==> src/rtl/mem_port_arbiter_pkg.sv <==
// Shared types and default sizes for the main-memory port arbiter.
package mem_arb_pkg;

    localparam int DEFAULT_DATA_W     = 32;
    localparam int DEFAULT_ADDR_W     = 32;
    localparam int DEFAULT_DEPTH_LOG2 = 8;

    typedef enum logic [1:0] {
        OWN_NONE = 2'd0,
        OWN_I    = 2'd1,
        OWN_D    = 2'd2
    } owner_t;

    typedef enum logic {
        REQ_I = 1'b0,
        REQ_D = 1'b1
    } req_t;

endpackage

==> src/rtl/mem_port_arbiter_if.sv <==
// Requester (fetch/data) and memory-side signals of the arbiter.
// The arbiter uses the slave modport; requesters plus memory form the master side.
interface mem_port_arbiter_if #(
    parameter int DATA_W     = mem_arb_pkg::DEFAULT_DATA_W,
    parameter int ADDR_W     = mem_arb_pkg::DEFAULT_ADDR_W,
    parameter int DEPTH_LOG2 = mem_arb_pkg::DEFAULT_DEPTH_LOG2
);
    logic                  i_req;
    logic [ADDR_W-1:0]     i_addr;
    logic                  i_gnt;
    logic                  i_valid;
    logic [DATA_W-1:0]     i_rdata;

    logic                  d_req;
    logic                  d_we;
    logic [ADDR_W-1:0]     d_addr;
    logic [DATA_W-1:0]     d_wdata;
    logic                  d_gnt;
    logic                  d_valid;
    logic [DATA_W-1:0]     d_rdata;

    logic                  m_en;
    logic                  m_we;
    logic [DEPTH_LOG2-1:0] m_addr;
    logic [DATA_W-1:0]     m_wdata;
    logic [DATA_W-1:0]     m_rdata;

    modport slave (
        input  i_req, i_addr, d_req, d_we, d_addr, d_wdata, m_rdata,
        output i_gnt, i_valid, i_rdata, d_gnt, d_valid, d_rdata,
        output m_en, m_we, m_addr, m_wdata
    );

    modport master (
        output i_req, i_addr, d_req, d_we, d_addr, d_wdata, m_rdata,
        input  i_gnt, i_valid, i_rdata, d_gnt, d_valid, d_rdata,
        input  m_en, m_we, m_addr, m_wdata
    );

endinterface

==> src/rtl/mem_port_arbiter_arb_pick2.sv <==
// Two-way conflict selector. Build option MEM_ARB_RR_EN selects round-robin;
// otherwise the data requester always wins a conflict.
module arb_pick2
    import mem_arb_pkg::*;
(
    input  logic req_i,
    input  logic req_d,
    input  req_t last_gnt,
    output logic gnt_i,
    output logic gnt_d
);

`ifdef MEM_ARB_RR_EN
    always_comb begin
        gnt_i = 1'b0;
        gnt_d = 1'b0;
        if (req_i && req_d) begin
            // Favour whoever did not win last time
            if (last_gnt == REQ_I) begin
                gnt_d = 1'b1;
            end else begin
                gnt_i = 1'b1;
            end
        end else begin
            gnt_i = req_i;
            gnt_d = req_d;
        end
    end
`else
    logic unused_last_gnt;
    assign unused_last_gnt = last_gnt;

    always_comb begin
        gnt_i = 1'b0;
        gnt_d = 1'b0;
        if (req_i && req_d) begin
            gnt_d = 1'b1;
        end else begin
            gnt_i = req_i;
            gnt_d = req_d;
        end
    end
`endif

endmodule

==> src/rtl/mem_port_arbiter.sv <==
// Shares the single-port main memory between fetch (I) and load/store (D);
// conflict policy lives in arb_pick2 (MEM_ARB_RR_EN selects round-robin).
module mem_port_arbiter
    import mem_arb_pkg::*;
#(
    parameter int DATA_W     = DEFAULT_DATA_W,
    parameter int ADDR_W     = DEFAULT_ADDR_W,
    parameter int DEPTH_LOG2 = DEFAULT_DEPTH_LOG2
) (
    input  logic               clk,
    input  logic               Reset,
    mem_port_arbiter_if.slave  bus
);

    localparam int NUM_REQ = 2;

    owner_t owner_reg;
    owner_t owner_next;
    req_t   last_gnt_reg;
    req_t   last_gnt_next;

    logic pick_i;
    logic pick_d;
    logic gnt_i;
    logic gnt_d;

    logic [NUM_REQ-1:0] valid_vec;
    owner_t             own_code [NUM_REQ];

    arb_pick2 u_pick (
        .req_i    (bus.i_req),
        .req_d    (bus.d_req),
        .last_gnt (last_gnt_reg),
        .gnt_i    (pick_i),
        .gnt_d    (pick_d)
    );

    // Reset blocks any new issue combinationally
    always_comb begin
        gnt_i = pick_i & ~Reset;
        gnt_d = pick_d & ~Reset;
    end

    assign bus.i_gnt   = gnt_i;
    assign bus.d_gnt   = gnt_d;
    assign bus.m_en    = gnt_i | gnt_d;
    assign bus.m_we    = gnt_d & bus.d_we;
    assign bus.m_wdata = Reset ? '0 : bus.d_wdata;

    always_comb begin
        bus.m_addr = '0;
        if (gnt_d) begin
            bus.m_addr = bus.d_addr[DEPTH_LOG2+1:2];
        end else if (gnt_i) begin
            bus.m_addr = bus.i_addr[DEPTH_LOG2+1:2];
        end
    end

    logic unused_addr_bits;
    assign unused_addr_bits = ^{bus.i_addr[ADDR_W-1:DEPTH_LOG2+2], bus.i_addr[1:0],
                                bus.d_addr[ADDR_W-1:DEPTH_LOG2+2], bus.d_addr[1:0]};

    always_comb begin
        owner_next    = OWN_NONE;
        last_gnt_next = last_gnt_reg;
        if (gnt_d) begin
            owner_next    = OWN_D;
            last_gnt_next = REQ_D;
        end else if (gnt_i) begin
            owner_next    = OWN_I;
            last_gnt_next = REQ_I;
        end
    end

    always_ff @(posedge clk) begin
        if (Reset) begin
            owner_reg    <= OWN_NONE;
            last_gnt_reg <= REQ_I;
        end else begin
            owner_reg    <= owner_next;
            last_gnt_reg <= last_gnt_next;
        end
    end

    assign own_code[0] = OWN_I;
    assign own_code[1] = OWN_D;

    // Valid is masked during Reset so an access issued just before it is never reported
    generate
        for (genvar gi = 0; gi < NUM_REQ; gi++) begin : g_valid
            assign valid_vec[gi] = (owner_reg == own_code[gi]) & ~Reset;
        end
    endgenerate

    assign bus.i_valid = valid_vec[0];
    assign bus.d_valid = valid_vec[1];
    assign bus.i_rdata = bus.m_rdata;
    assign bus.d_rdata = bus.m_rdata;

endmodule

==> src/flat_wrapper.sv <==
// flat-port wrapper written by rule: the top's interface ports become plain ports
module mem_port_arbiter_flat import mem_arb_pkg::*;
#(
    parameter int DATA_W     = DEFAULT_DATA_W,
    parameter int ADDR_W     = DEFAULT_ADDR_W,
    parameter int DEPTH_LOG2 = DEFAULT_DEPTH_LOG2
)
  (clk, Reset, bus_i_req, bus_i_addr, bus_d_req, bus_d_we, bus_d_addr, bus_d_wdata, bus_m_rdata, bus_i_gnt, bus_i_valid, bus_i_rdata, bus_d_gnt, bus_d_valid, bus_d_rdata, bus_m_en, bus_m_we, bus_m_addr, bus_m_wdata);
  mem_port_arbiter_if #(.DATA_W(DATA_W), .ADDR_W(ADDR_W), .DEPTH_LOG2(DEPTH_LOG2)) bus_i ();
  input  logic clk;
  input  logic Reset;
  input wire logic [$bits(bus_i.i_req)-1:0] bus_i_req;
  input wire logic [$bits(bus_i.i_addr)-1:0] bus_i_addr;
  input wire logic [$bits(bus_i.d_req)-1:0] bus_d_req;
  input wire logic [$bits(bus_i.d_we)-1:0] bus_d_we;
  input wire logic [$bits(bus_i.d_addr)-1:0] bus_d_addr;
  input wire logic [$bits(bus_i.d_wdata)-1:0] bus_d_wdata;
  input wire logic [$bits(bus_i.m_rdata)-1:0] bus_m_rdata;
  output wire logic [$bits(bus_i.i_gnt)-1:0] bus_i_gnt;
  output wire logic [$bits(bus_i.i_valid)-1:0] bus_i_valid;
  output wire logic [$bits(bus_i.i_rdata)-1:0] bus_i_rdata;
  output wire logic [$bits(bus_i.d_gnt)-1:0] bus_d_gnt;
  output wire logic [$bits(bus_i.d_valid)-1:0] bus_d_valid;
  output wire logic [$bits(bus_i.d_rdata)-1:0] bus_d_rdata;
  output wire logic [$bits(bus_i.m_en)-1:0] bus_m_en;
  output wire logic [$bits(bus_i.m_we)-1:0] bus_m_we;
  output wire logic [$bits(bus_i.m_addr)-1:0] bus_m_addr;
  output wire logic [$bits(bus_i.m_wdata)-1:0] bus_m_wdata;
  assign bus_i.i_req = bus_i_req;
  assign bus_i.i_addr = bus_i_addr;
  assign bus_i.d_req = bus_d_req;
  assign bus_i.d_we = bus_d_we;
  assign bus_i.d_addr = bus_d_addr;
  assign bus_i.d_wdata = bus_d_wdata;
  assign bus_i.m_rdata = bus_m_rdata;
  assign bus_i_gnt = bus_i.i_gnt;
  assign bus_i_valid = bus_i.i_valid;
  assign bus_i_rdata = bus_i.i_rdata;
  assign bus_d_gnt = bus_i.d_gnt;
  assign bus_d_valid = bus_i.d_valid;
  assign bus_d_rdata = bus_i.d_rdata;
  assign bus_m_en = bus_i.m_en;
  assign bus_m_we = bus_i.m_we;
  assign bus_m_addr = bus_i.m_addr;
  assign bus_m_wdata = bus_i.m_wdata;
  mem_port_arbiter #(.DATA_W(DATA_W), .ADDR_W(ADDR_W), .DEPTH_LOG2(DEPTH_LOG2)) u_core (.clk(clk), .Reset(Reset), .bus(bus_i));
endmodule
==> config.mk <==
export PLATFORM = ihp-sg13g2
export DESIGN_NAME = mem_port_arbiter_flat
export DESIGN_NICKNAME = d
export VERILOG_FILES = /design/src/rtl/mem_port_arbiter_pkg.sv /design/src/rtl/mem_port_arbiter_if.sv /design/src/rtl/mem_port_arbiter_arb_pick2.sv /design/src/rtl/mem_port_arbiter.sv /design/src/flat_wrapper.sv
export SDC_FILE = /design/constraint.sdc
export NUM_CORES = 1
export LEC_CHECK = 0
export BUFFER_PORTS_ARGS = -buffer_cell sg13g2_buf_2
export CORE_MARGIN = 35
export CORE_UTILIZATION = 25
export DETAILED_ROUTE_END_ITERATION = 8
export PLACE_DENSITY_LB_ADDON = 0.3
export SLEW_MARGIN = 0
export SYNTH_ARGS = -nofsm -noshare
export SYNTH_HDL_FRONTEND = slang
export SYNTH_HIERARCHICAL = 1
export SYNTH_SLANG_ARGS = --single-unit
==> constraint.sdc <==
create_clock -name clk -period 2.03 [get_ports clk]
set_clock_uncertainty 0.2 [all_clocks]
set_input_delay 0 -clock clk [delete_from_list [all_inputs] [get_ports clk]]
set_output_delay 0 -clock clk [all_outputs]
set_load 0.005 [all_outputs]
==> ihp-sg13g2_excerpts/config.mk <==
# From ihp-sg13g2/config.mk (excerpt)
# The design's config.mk overrides what is set with ?=.
export DONT_USE_CELLS += \
sg13g2_lgcp_1 \
sg13g2_sighold \
sg13g2_slgcp_1 \
sg13g2_dfrbp_2
export IO_PLACER_V ?= Metal2
export IO_PLACER_H ?= Metal3
export CORE_MARGIN ?= 17.5
export PLACE_DENSITY ?= 0.65
export MIN_ROUTING_LAYER    ?= Metal2
export MAX_ROUTING_LAYER    ?= Metal5
==> ihp-sg13g2_excerpts/tech.lef <==
# From ihp-sg13g2/lef/sg13g2_tech.lef (excerpt)
LAYER Metal2
  TYPE ROUTING ;
  DIRECTION VERTICAL ;
  PITCH 0.48 ;
  WIDTH 0.20 ;
END Metal2
LAYER Metal3
  TYPE ROUTING ;
  DIRECTION HORIZONTAL ;
  PITCH 0.42 ;
  WIDTH 0.20 ;
END Metal3
LAYER Metal4
  TYPE ROUTING ;
  DIRECTION VERTICAL ;
  PITCH 0.48 ;
  WIDTH 0.20 ;
END Metal4
LAYER Metal5
  TYPE ROUTING ;
  DIRECTION HORIZONTAL ;
  PITCH 0.42 ;
  WIDTH 0.20 ;
END Metal5
# From ihp-sg13g2/lef/sg13g2_stdcell.lef (excerpt)
SITE CoreSite
  CLASS CORE ;
  SIZE 0.48 BY 3.78 ;
END CoreSite
==> ihp-sg13g2_excerpts/setRC.tcl <==
# From ihp-sg13g2/setRC.tcl (excerpt)
# Resistance in kohm and capacitance in pF, per um of wire. Final timing uses extracted values instead.
set_layer_rc -layer Metal2 -resistance 2.53519E-03 -capacitance 1.69121E-04
set_layer_rc -layer Metal3 -resistance 1.54329E-03 -capacitance 1.82832E-04
set_layer_rc -layer Metal4 -resistance 6.31424E-04 -capacitance 1.66454E-04
set_layer_rc -layer Metal5 -resistance 6.84051E-04 -capacitance 8.57431E-05
set_wire_rc -signal -resistance 2.07259E-03 -capacitance 1.73072E-04
set_wire_rc -clock -resistance 2.48603E-03 -capacitance 1.44812E-04
==> ihp-sg13g2_excerpts/cells.lib <==
/* Parts of the Liberty data used for synthesis and timing (excerpt, values as in the source).
   Cells: for some kinds of gate, the type with the most total area after synthesis of the first
   run. It also covers part of the worst setup path after synthesis of the first run. Delay tables
   are given for some arcs of that path, cut to the rows and columns near its slews and loads.
   Everything else is left out. */
/* ihp-sg13g2/lib/sg13g2_stdcell_typ_1p20V_25C.lib */
library (sg13g2_stdcell_typ_1p20V_25C) {
  delay_model : table_lookup;
  capacitive_load_unit (1,pf);
  leakage_power_unit : "1pW";
  time_unit : "1ns";
  voltage_unit : "1V";
  nom_temperature : 25;
  nom_voltage : 1.2;
  operating_conditions (sg13g2_stdcell_typ_1p20V_25C) {
    process : 1;
    temperature : 25;
    voltage : 1.2;
  }
  lu_table_template (TIMING_DELAY_7x7ds1) {
    variable_1 : input_net_transition;
    variable_2 : total_output_net_capacitance;
  }
  cell (sg13g2_a21oi_1) {
    area : 9.072;
    cell_leakage_power : 114.477;
    pin (Y) {
      direction : "output";
      function : "!((A1*A2)+B1)";
    }
    pin (A1) {
      direction : "input";
      capacitance : 0.00301392;
    }
    pin (A2) {
      direction : "input";
      capacitance : 0.00304949;
    }
    pin (B1) {
      direction : "input";
      capacitance : 0.00287829;
    }
  }
  cell (sg13g2_and2_1) {
    area : 9.072;
    pin (X) {
      direction : "output";
      function : "(A*B)";
      timing () {
        related_pin : "B";
        timing_sense : positive_unate;
        timing_type : combinational;
        cell_rise (TIMING_DELAY_7x7ds1) {
          index_1 ("0.0186, 0.0966");
          index_2 ("0.001, 0.0234");
          values ( \
            "0.0708644, 0.139707", \
            "0.101782, 0.171414" \
          );
        }
      }
    }
    pin (A) {
      direction : "input";
      capacitance : 0.00254256;
    }
    pin (B) {
      direction : "input";
      capacitance : 0.00253612;
    }
  }
  cell (sg13g2_buf_1) {
    area : 7.2576;
    cell_leakage_power : 110.317;
    pin (X) {
      direction : "output";
      function : "A";
    }
    pin (A) {
      direction : "input";
      capacitance : 0.00226339;
    }
  }
  cell (sg13g2_dfrbpq_1) {
    area : 48.9888;
    cell_leakage_power : 510.516;
    pin (Q) {
      direction : "output";
      function : "IQ";
    }
    pin (CLK) {
      direction : "input";
      capacitance : 0.00276968;
    }
    pin (D) {
      direction : "input";
      capacitance : 0.00141962;
    }
    pin (RESET_B) {
      direction : "input";
      capacitance : 0.00508666;
    }
    ff (IQ,IQN) {
      clear : "RESET_B'";
      clocked_on : "CLK";
      next_state : "D";
    }
  }
  cell (sg13g2_nand3b_1) {
    area : 12.7008;
    cell_leakage_power : 134.524;
    pin (Y) {
      direction : "output";
      function : "!(!A_N*B*C)";
    }
    pin (A_N) {
      direction : "input";
      capacitance : 0.00222256;
    }
    pin (B) {
      direction : "input";
      capacitance : 0.00297309;
    }
    pin (C) {
      direction : "input";
      capacitance : 0.00298984;
    }
  }
  cell (sg13g2_nor2b_1) {
    area : 9.072;
    cell_leakage_power : 130.258;
    pin (Y) {
      direction : "output";
      function : "!(A+!B_N)";
      timing () {
        related_pin : "B_N";
        timing_sense : positive_unate;
        timing_type : combinational;
        cell_rise (TIMING_DELAY_7x7ds1) {
          index_1 ("0.0186, 0.0966");
          index_2 ("0.001, 0.0234");
          values ( \
            "0.0718906, 0.203199", \
            "0.105429, 0.236985" \
          );
        }
      }
    }
    pin (A) {
      direction : "input";
      capacitance : 0.00292348;
    }
    pin (B_N) {
      direction : "input";
      capacitance : 0.00226593;
    }
  }
  cell (sg13g2_nor2b_2) {
    area : 12.7008;
    pin (Y) {
      direction : "output";
      function : "!(A+!B_N)";
      timing () {
        related_pin : "B_N";
        timing_sense : positive_unate;
        timing_type : combinational;
        cell_rise (TIMING_DELAY_7x7ds1) {
          index_1 ("0.0186, 0.0966, 0.174");
          index_2 ("0.001, 0.0468");
          values ( \
            "0.0785573, 0.213982", \
            "0.116584, 0.252127", \
            "0.14183, 0.278166" \
          );
        }
      }
    }
    pin (A) {
      direction : "input";
      capacitance : 0.00567165;
    }
    pin (B_N) {
      direction : "input";
      capacitance : 0.00268047;
    }
  }
}
## Use of the excerpt's cells after synthesis of the first run

Instances and area:

| cell | count | area (µm²) |
|---|---|---|
| buf_1 | 65 | 471.7 |
| nor2b_1 | 34 | 308.4 |
| dfrbpq_1 | 3 | 147.0 |
| nand3b_1 | 8 | 101.6 |
| a21oi_1 | 10 | 90.7 |
| nor2b_2 | 2 | 25.4 |
| and2_1 | 2 | 18.1 |
| types not in the excerpt (8) | 24 | 268.5 |
| all cells | 148 | 1431.6 |

## Cell delays on the worst setup path before layout of the first run

No wires, ideal clock.

- Path type: input -> register
- Arrival at the input port: 0.0000 ns

Arcs:

| cell | arc | edge in and out | slew at the input (ns) | fanout | output load (pF) | arc delay (ns) | output arrival (ns) |
|---|---|---|---|---|---|---|---|
| nor2b_2 | B_N->Y | rise->rise | 0.0000 | 2 | 0.0110 | 0.0991 | 0.0991 |
| nor2b_1 | B_N->Y | rise->rise | 0.0636 | 2 | 0.0076 | 0.1299 | 0.2290 |
| and2_1 | B->X | rise->rise | 0.0811 | 1 | 0.0014 | 0.0969 | 0.3259 |

- Arrival time: 0.3259 ns
- Data required time: 1.7138 ns
- Slack: 1.3879 ns

==> results of run 1 <==
-- power breakdown --
part	internal [uW]	switching, uW
Sequential	55.0	0.400
Clock	53.4	15.6
Combinational	117	70.1
Total	225	86.1
-- per-layer routing --
metal / vias to the layer above / track usage, % / share of wire [%]
Metal5: - / 0 / 0
Metal4: 0 / 0.04417 / 0.40
Metal3: 12 / 10.47 / 50
Metal2: 517 / 13.27 / 50
Metal1: 547 / - / -
-- layout make-up --
type,count,area [sq um]
clock buffer,3,43.55
tie,2,14.52
fill,296,2518
multi-input combinational,65,611.5
inverter,4,23.59
timing repair buffer,153,1687
sequential,2,97.98
-- timing repair --
action / 4_1_cts / 5_1_grt
endpoints found under the hold margin: 77 / 0
hold buffers: 44 / 0
setup buffers: 0 / 0
endpoints found under the setup margin: 0 / 0
-- path summary, 6_finish.rpt --
kind,endpoint,slack (ps),cells after the start
hold / removal,bus_m_wdata[29],-6,3
setup / recovery,bus_m_wdata[7],720,7
-- stage by stage --
step | cell area [sq um] | total power [uW] | setup WS [ps] | std cells
2_1_floorplan | 1372 | 138.3 | 1388 | 146
3_3_place_gp | 1716 | 175.1 | 1092 | 182
3_5_place_dp | 1716 | 175.4 | 1080 | 182
4_1_cts | 2478 | 313.3 | 714.7 | 229
5_1_grt | 2478 | 333.0 | 620.2 | 229
6_report | 2478 | 311.5 | 716.6 | 229
-- worst max-delay path, cell delays in order --
cell and delay, ps:
dlygate4sd3_1 350, buf_2 100, buf_1 170, buf_1 170, buf_1 180, nor2b_1 60, buf_2 90
==> results.txt, run 1 <==
Status - complete, but fails checks
Failing checks - negative hold slack
Max_cap viols - 0
Slew HR - 93.93%
Cts repair resizes - 0
Global route overflow - 0
DR vias/cell - 4.699
Final setup vio count - 0
Metal4 Routed Length - 39 um
Crit path kind - input port to output pin
CP required - 1830 ps
Crit-path max FO - 8
Tcrit/Tclk final - 64.70%
HPWL after DPL - 5837 um
CTS tree - built
GP Congestion - 0.6011
PD cells - 125.7 mW/mm^2
Area Overhead vs Synth - 81.65%
Final min period - 1313 ps
Gate Count Post-Synth - 145
Mapped cell area - 0.001364 sq mm
Leak - 0.1856 uW
YS warnings - 5
Max FFs per register - 2
Worst Tran Pin Value - 152.3 ps
CP startpoint - Reset
Unrepaired setup endpoints after global routing - false
Port bufs - 98
Detailed Route Iter0 Violations - 56
Starting Density - 27.31%
TritonRoute pass-1 iters - 4
Post-route DRC - 0
First-pass GRT wire length - 11820 um
Cts bufs inserted - 3
Die W - 143.9 um
Initial antenna violation count - 0
# diodes - 0
Avg Cell Area, Syn - 9.410 sq um
Leading cell type in the layout, fill and taps excluded - buf_2
Metal2 WL - 4829 um
Hold crit path type - input port to output pin
Nets - 364
Clock H-tree levels - 1
Vias in the first global route - 1125
Worst EP arrival - 1110 ps
Clock sink count - 2
Routed WL - 9733 um
DR WL Metal3 - 4865 um
Min-delay src - bus_d_wdata[29]
Clk buf depth - 2
Slew Viols, Final - 0
Layout cell share with drive strength beyond 1 - 45.41%
Commonest non-fill, non-tap cells in the layout - buf_2, dlygate4sd3_1, nor2b_1, buf_1, a21oi_1
Hold_ws - -5.876 ps
Worst vdd ir - 0.8678 mV
Worst Setup End Kind - output pin
Fmax - 761.4 MHz
Max-fanout violation count - 0
CTS Root Cell - buf_4
Placeable Area - 0.004997 sq mm
Average wire per cell in the routed design - 42.50 um
Num ports - 243
Gr usage total - 5.881%
Die area - 0.02070 sq mm
Largest net degree at the start of global routing - 9
Die Span Y - 143.9 um
Final TNS setup - 0 ps
Final Hold Fails - 6
Well tap count - 0
Routed vias - 1076
Utilization after layout - 49.60%
Final ANT Viol Nets - 0
Num rows - 18
Startpoint types - input port
(Power assumes the default switching activity.)
==> run 2: changes to the inputs <==
- CORE_UTILIZATION: 25 -> 24
- clock period: 2.03 -> 1.3 ns (I/O delays scaled with it)
==> results.txt, run 2 (same netlist as run 1, synthesis figures left out) <==
Status - complete, but fails checks
Failing checks - negative hold slack
Leading cell type in the layout, fill and taps excluded - buf_2
Vias in the first global route - 1149 (+2.1%)
Global route overflow - 0 (unchanged)
GP Congestion - 0.5644 (-6.1%)
Largest net degree at the start of global routing - 9 (unchanged)
Unrepaired setup endpoints after global routing - false
Area Overhead vs Synth - 95.61%
Max_cap viols - 0 (unchanged)
First-pass GRT wire length - 12240 um (+3.5%)
PD cells - 190.0 mW/mm^2 (+51%)
Final setup vio count - 0 (unchanged)
Final Hold Fails - 3 (-3)
Worst vdd ir - 1.796 mV (+110%)
Placeable Area - 0.005412 sq mm (+8.3%)
Leak - 0.1998 uW (+7.7%)
Crit path max-delay family - buffers and inverters
Layout cell share with drive strength beyond 1 - 44.17% (-1.2 points)
Routed WL - 9544 um (-1.9%)
HPWL after DPL - 5598 um (-4.1%)
Worst EP arrival - 1080 ps (-30 ps)
Num ports - 243 (unchanged)
Multi-input gate area - 615.1 sq um (+0.59%)
# diodes - 0 (unchanged)
CTS Root Cell - buf_4
Worst Setup End Kind - flop
DR vias/cell - 4.500 (-4.2%)
CTS tree - built
Die area - 0.02114 sq mm (+2.1%)
Cts bufs inserted - 3 (unchanged)
Final min period - 1244 ps
Post-route DRC - 0 (unchanged)
Sw frac - 26.94% (-0.71 points)
Average wire per cell in the routed design - 39.77 um (-6.4%)
Hold crit path type - input port to output pin
Clock share of power - 21.6% (-0.6 points)
Tot Pwr - 507.2 uW (+63%)
Max-fanout violation count - 0 (unchanged)
TritonRoute pass-1 iters - 3 (-1)
CP Buf/Inv Count - 3 (-3)
Crit path kind - input port to flop
Flop pwr share - 17.0% (-0.8 points)
Initial antenna violation count - 0 (unchanged)
Reg area - 97.98 sq um (unchanged)
Clock sink count - 2 (unchanged)
Clock H-tree levels - 1 (unchanged)
Nets - 375 (+3.0%)
Num rows - 19 (+1)
Commonest non-fill, non-tap cells in the layout - buf_2, dlygate4sd3_1, nor2b_1, buf_1, a21oi_1
Crit-path cells - dlygate4sd3_1 > buf_4 > nor2b_2 > nor2b_2 > dlygate4sd3_1 > and2_1
Die Span Y - 145.4 um (+1.1%)
CP required - 1140 ps (-690 ps)
Postcts setup bufs - 0 (unchanged)
Net Switching - 136.6 uW (+59%)
Max FFs per register - 2 (unchanged)
Port bufs - 98 (unchanged)
Worst stage delay on the critical path - 370 ps (+20 ps)
Detailed Route Iter0 Violations - 62 (+11%)
Startpoint types - input port
Pint - 370.4 uW (+64%)
Slew HR - 94.13% (+0.20 points)
Final ANT Viol Nets - 0 (unchanged)
Starting Density - 25.21% (-2.1 points)
Hold_ws - -4.573 ps (+1.303 ps)
Fmax - 803.7 MHz
CTS clk-pin slew, worst paths - 20 ps
Slew Viols, Final - 0 (unchanged)
Critical path's slowest cell - dlygate4sd3_1
Comb power frac - 61.4% (+1.4 points)
Die W - 145.4 um (+1.1%)
Worst Tran Pin Value - 147.2 ps (-5.120 ps)
Final TNS setup - 0 ps (unchanged)
Crit-path max FO - 6 (-2)
Clk buf depth - 2 (unchanged)
Gr usage total - 5.818% (-0.062 points)
Tcrit/Tclk final - 95.71%
Fillers - 335 (+13%)
Routed vias - 1080 (+0.37%)
Well tap count - 0 (unchanged)
==> run 2: cell types whose count changed in the layout (fill, tap and decap cells not counted) <==
cell	change
dlygate4sd3_1	+11
nor2b_2	+1
buf_4	+1
nor2b_1	-1
buf_1	-1
==> run 2: cell type report <==
class	count	area share [%]
multi-input combinational	65	23.05
sequential	2	3.671
tie	2	0.5438
timing repair buffer	164	70.22
inverter	4	0.8838
clock buffer	3	1.632
==> run 2: metal layers <==
| layer | global-route usage (%) | wire [um] | part of all wire, % |
|---|---|---|---|
| Metal4 | 0.2274 | 99 | 1.0 |
| Metal3 | 8.029 | 3665 | 38 |
| Metal2 | 15.85 | 5779 | 61 |
| Metal5 | 0 | 0 | 0 |
==> run 2: repair_timing <==
action,in CTS,in global routing
resized for setup,0,3
endpoints found under the hold margin,86,0
hold buffers,55,0
endpoints found under the setup margin,0,3
==> run 2: stage by stage <==
| stage | util (%) | cell area, sq um | std cells | setup slack, ps | hold WS, ps |
|---|---|---|---|---|---|
| finish | 49.31 | 2669 | 240 | 55.73 | -4.573 |
| global route | 49.31 | 2669 | 240 | 8.861 | 5.825 |
| CTS | 49.11 | 2658 | 240 | 27.58 | 0.2058 |
| detailed placement | 31.71 | 1716 | 182 | 452.1 | -200.0 |
| global placement | 31.71 | 1716 | 182 | 452.6 | -200.0 |
| floorplan | - | 1372 | 146 | 657.9 | -169.9 |
==> run 2: final timing paths <==
path / startpoint / endpoint / slack (ps) / depth (start not counted)
min: bus_d_wdata[14] / bus_m_wdata[14] / -5 / 3
max: bus_d_req / u_core/owner_reg[0]$_SDFF_PP0_ / 60 / 6
==> run 2: power by group through the flow <==
stage | registers, uW | logic (uW) | clock network, uW
after floorplan | 86.9 | 129 | 0
after global placement | 87.0 | 184 | 0
after detailed placement | 87.0 | 186 | 0
after CTS | 86.4 | 310 | 112
after global routing | 86.6 | 337 | 118
final | 86.5 | 311 | 109
==> run 2: tightest hold or removal path, stage by stage <==
cell     delay, ps
buf_2           60
nor2b_1         60
buf_2           80
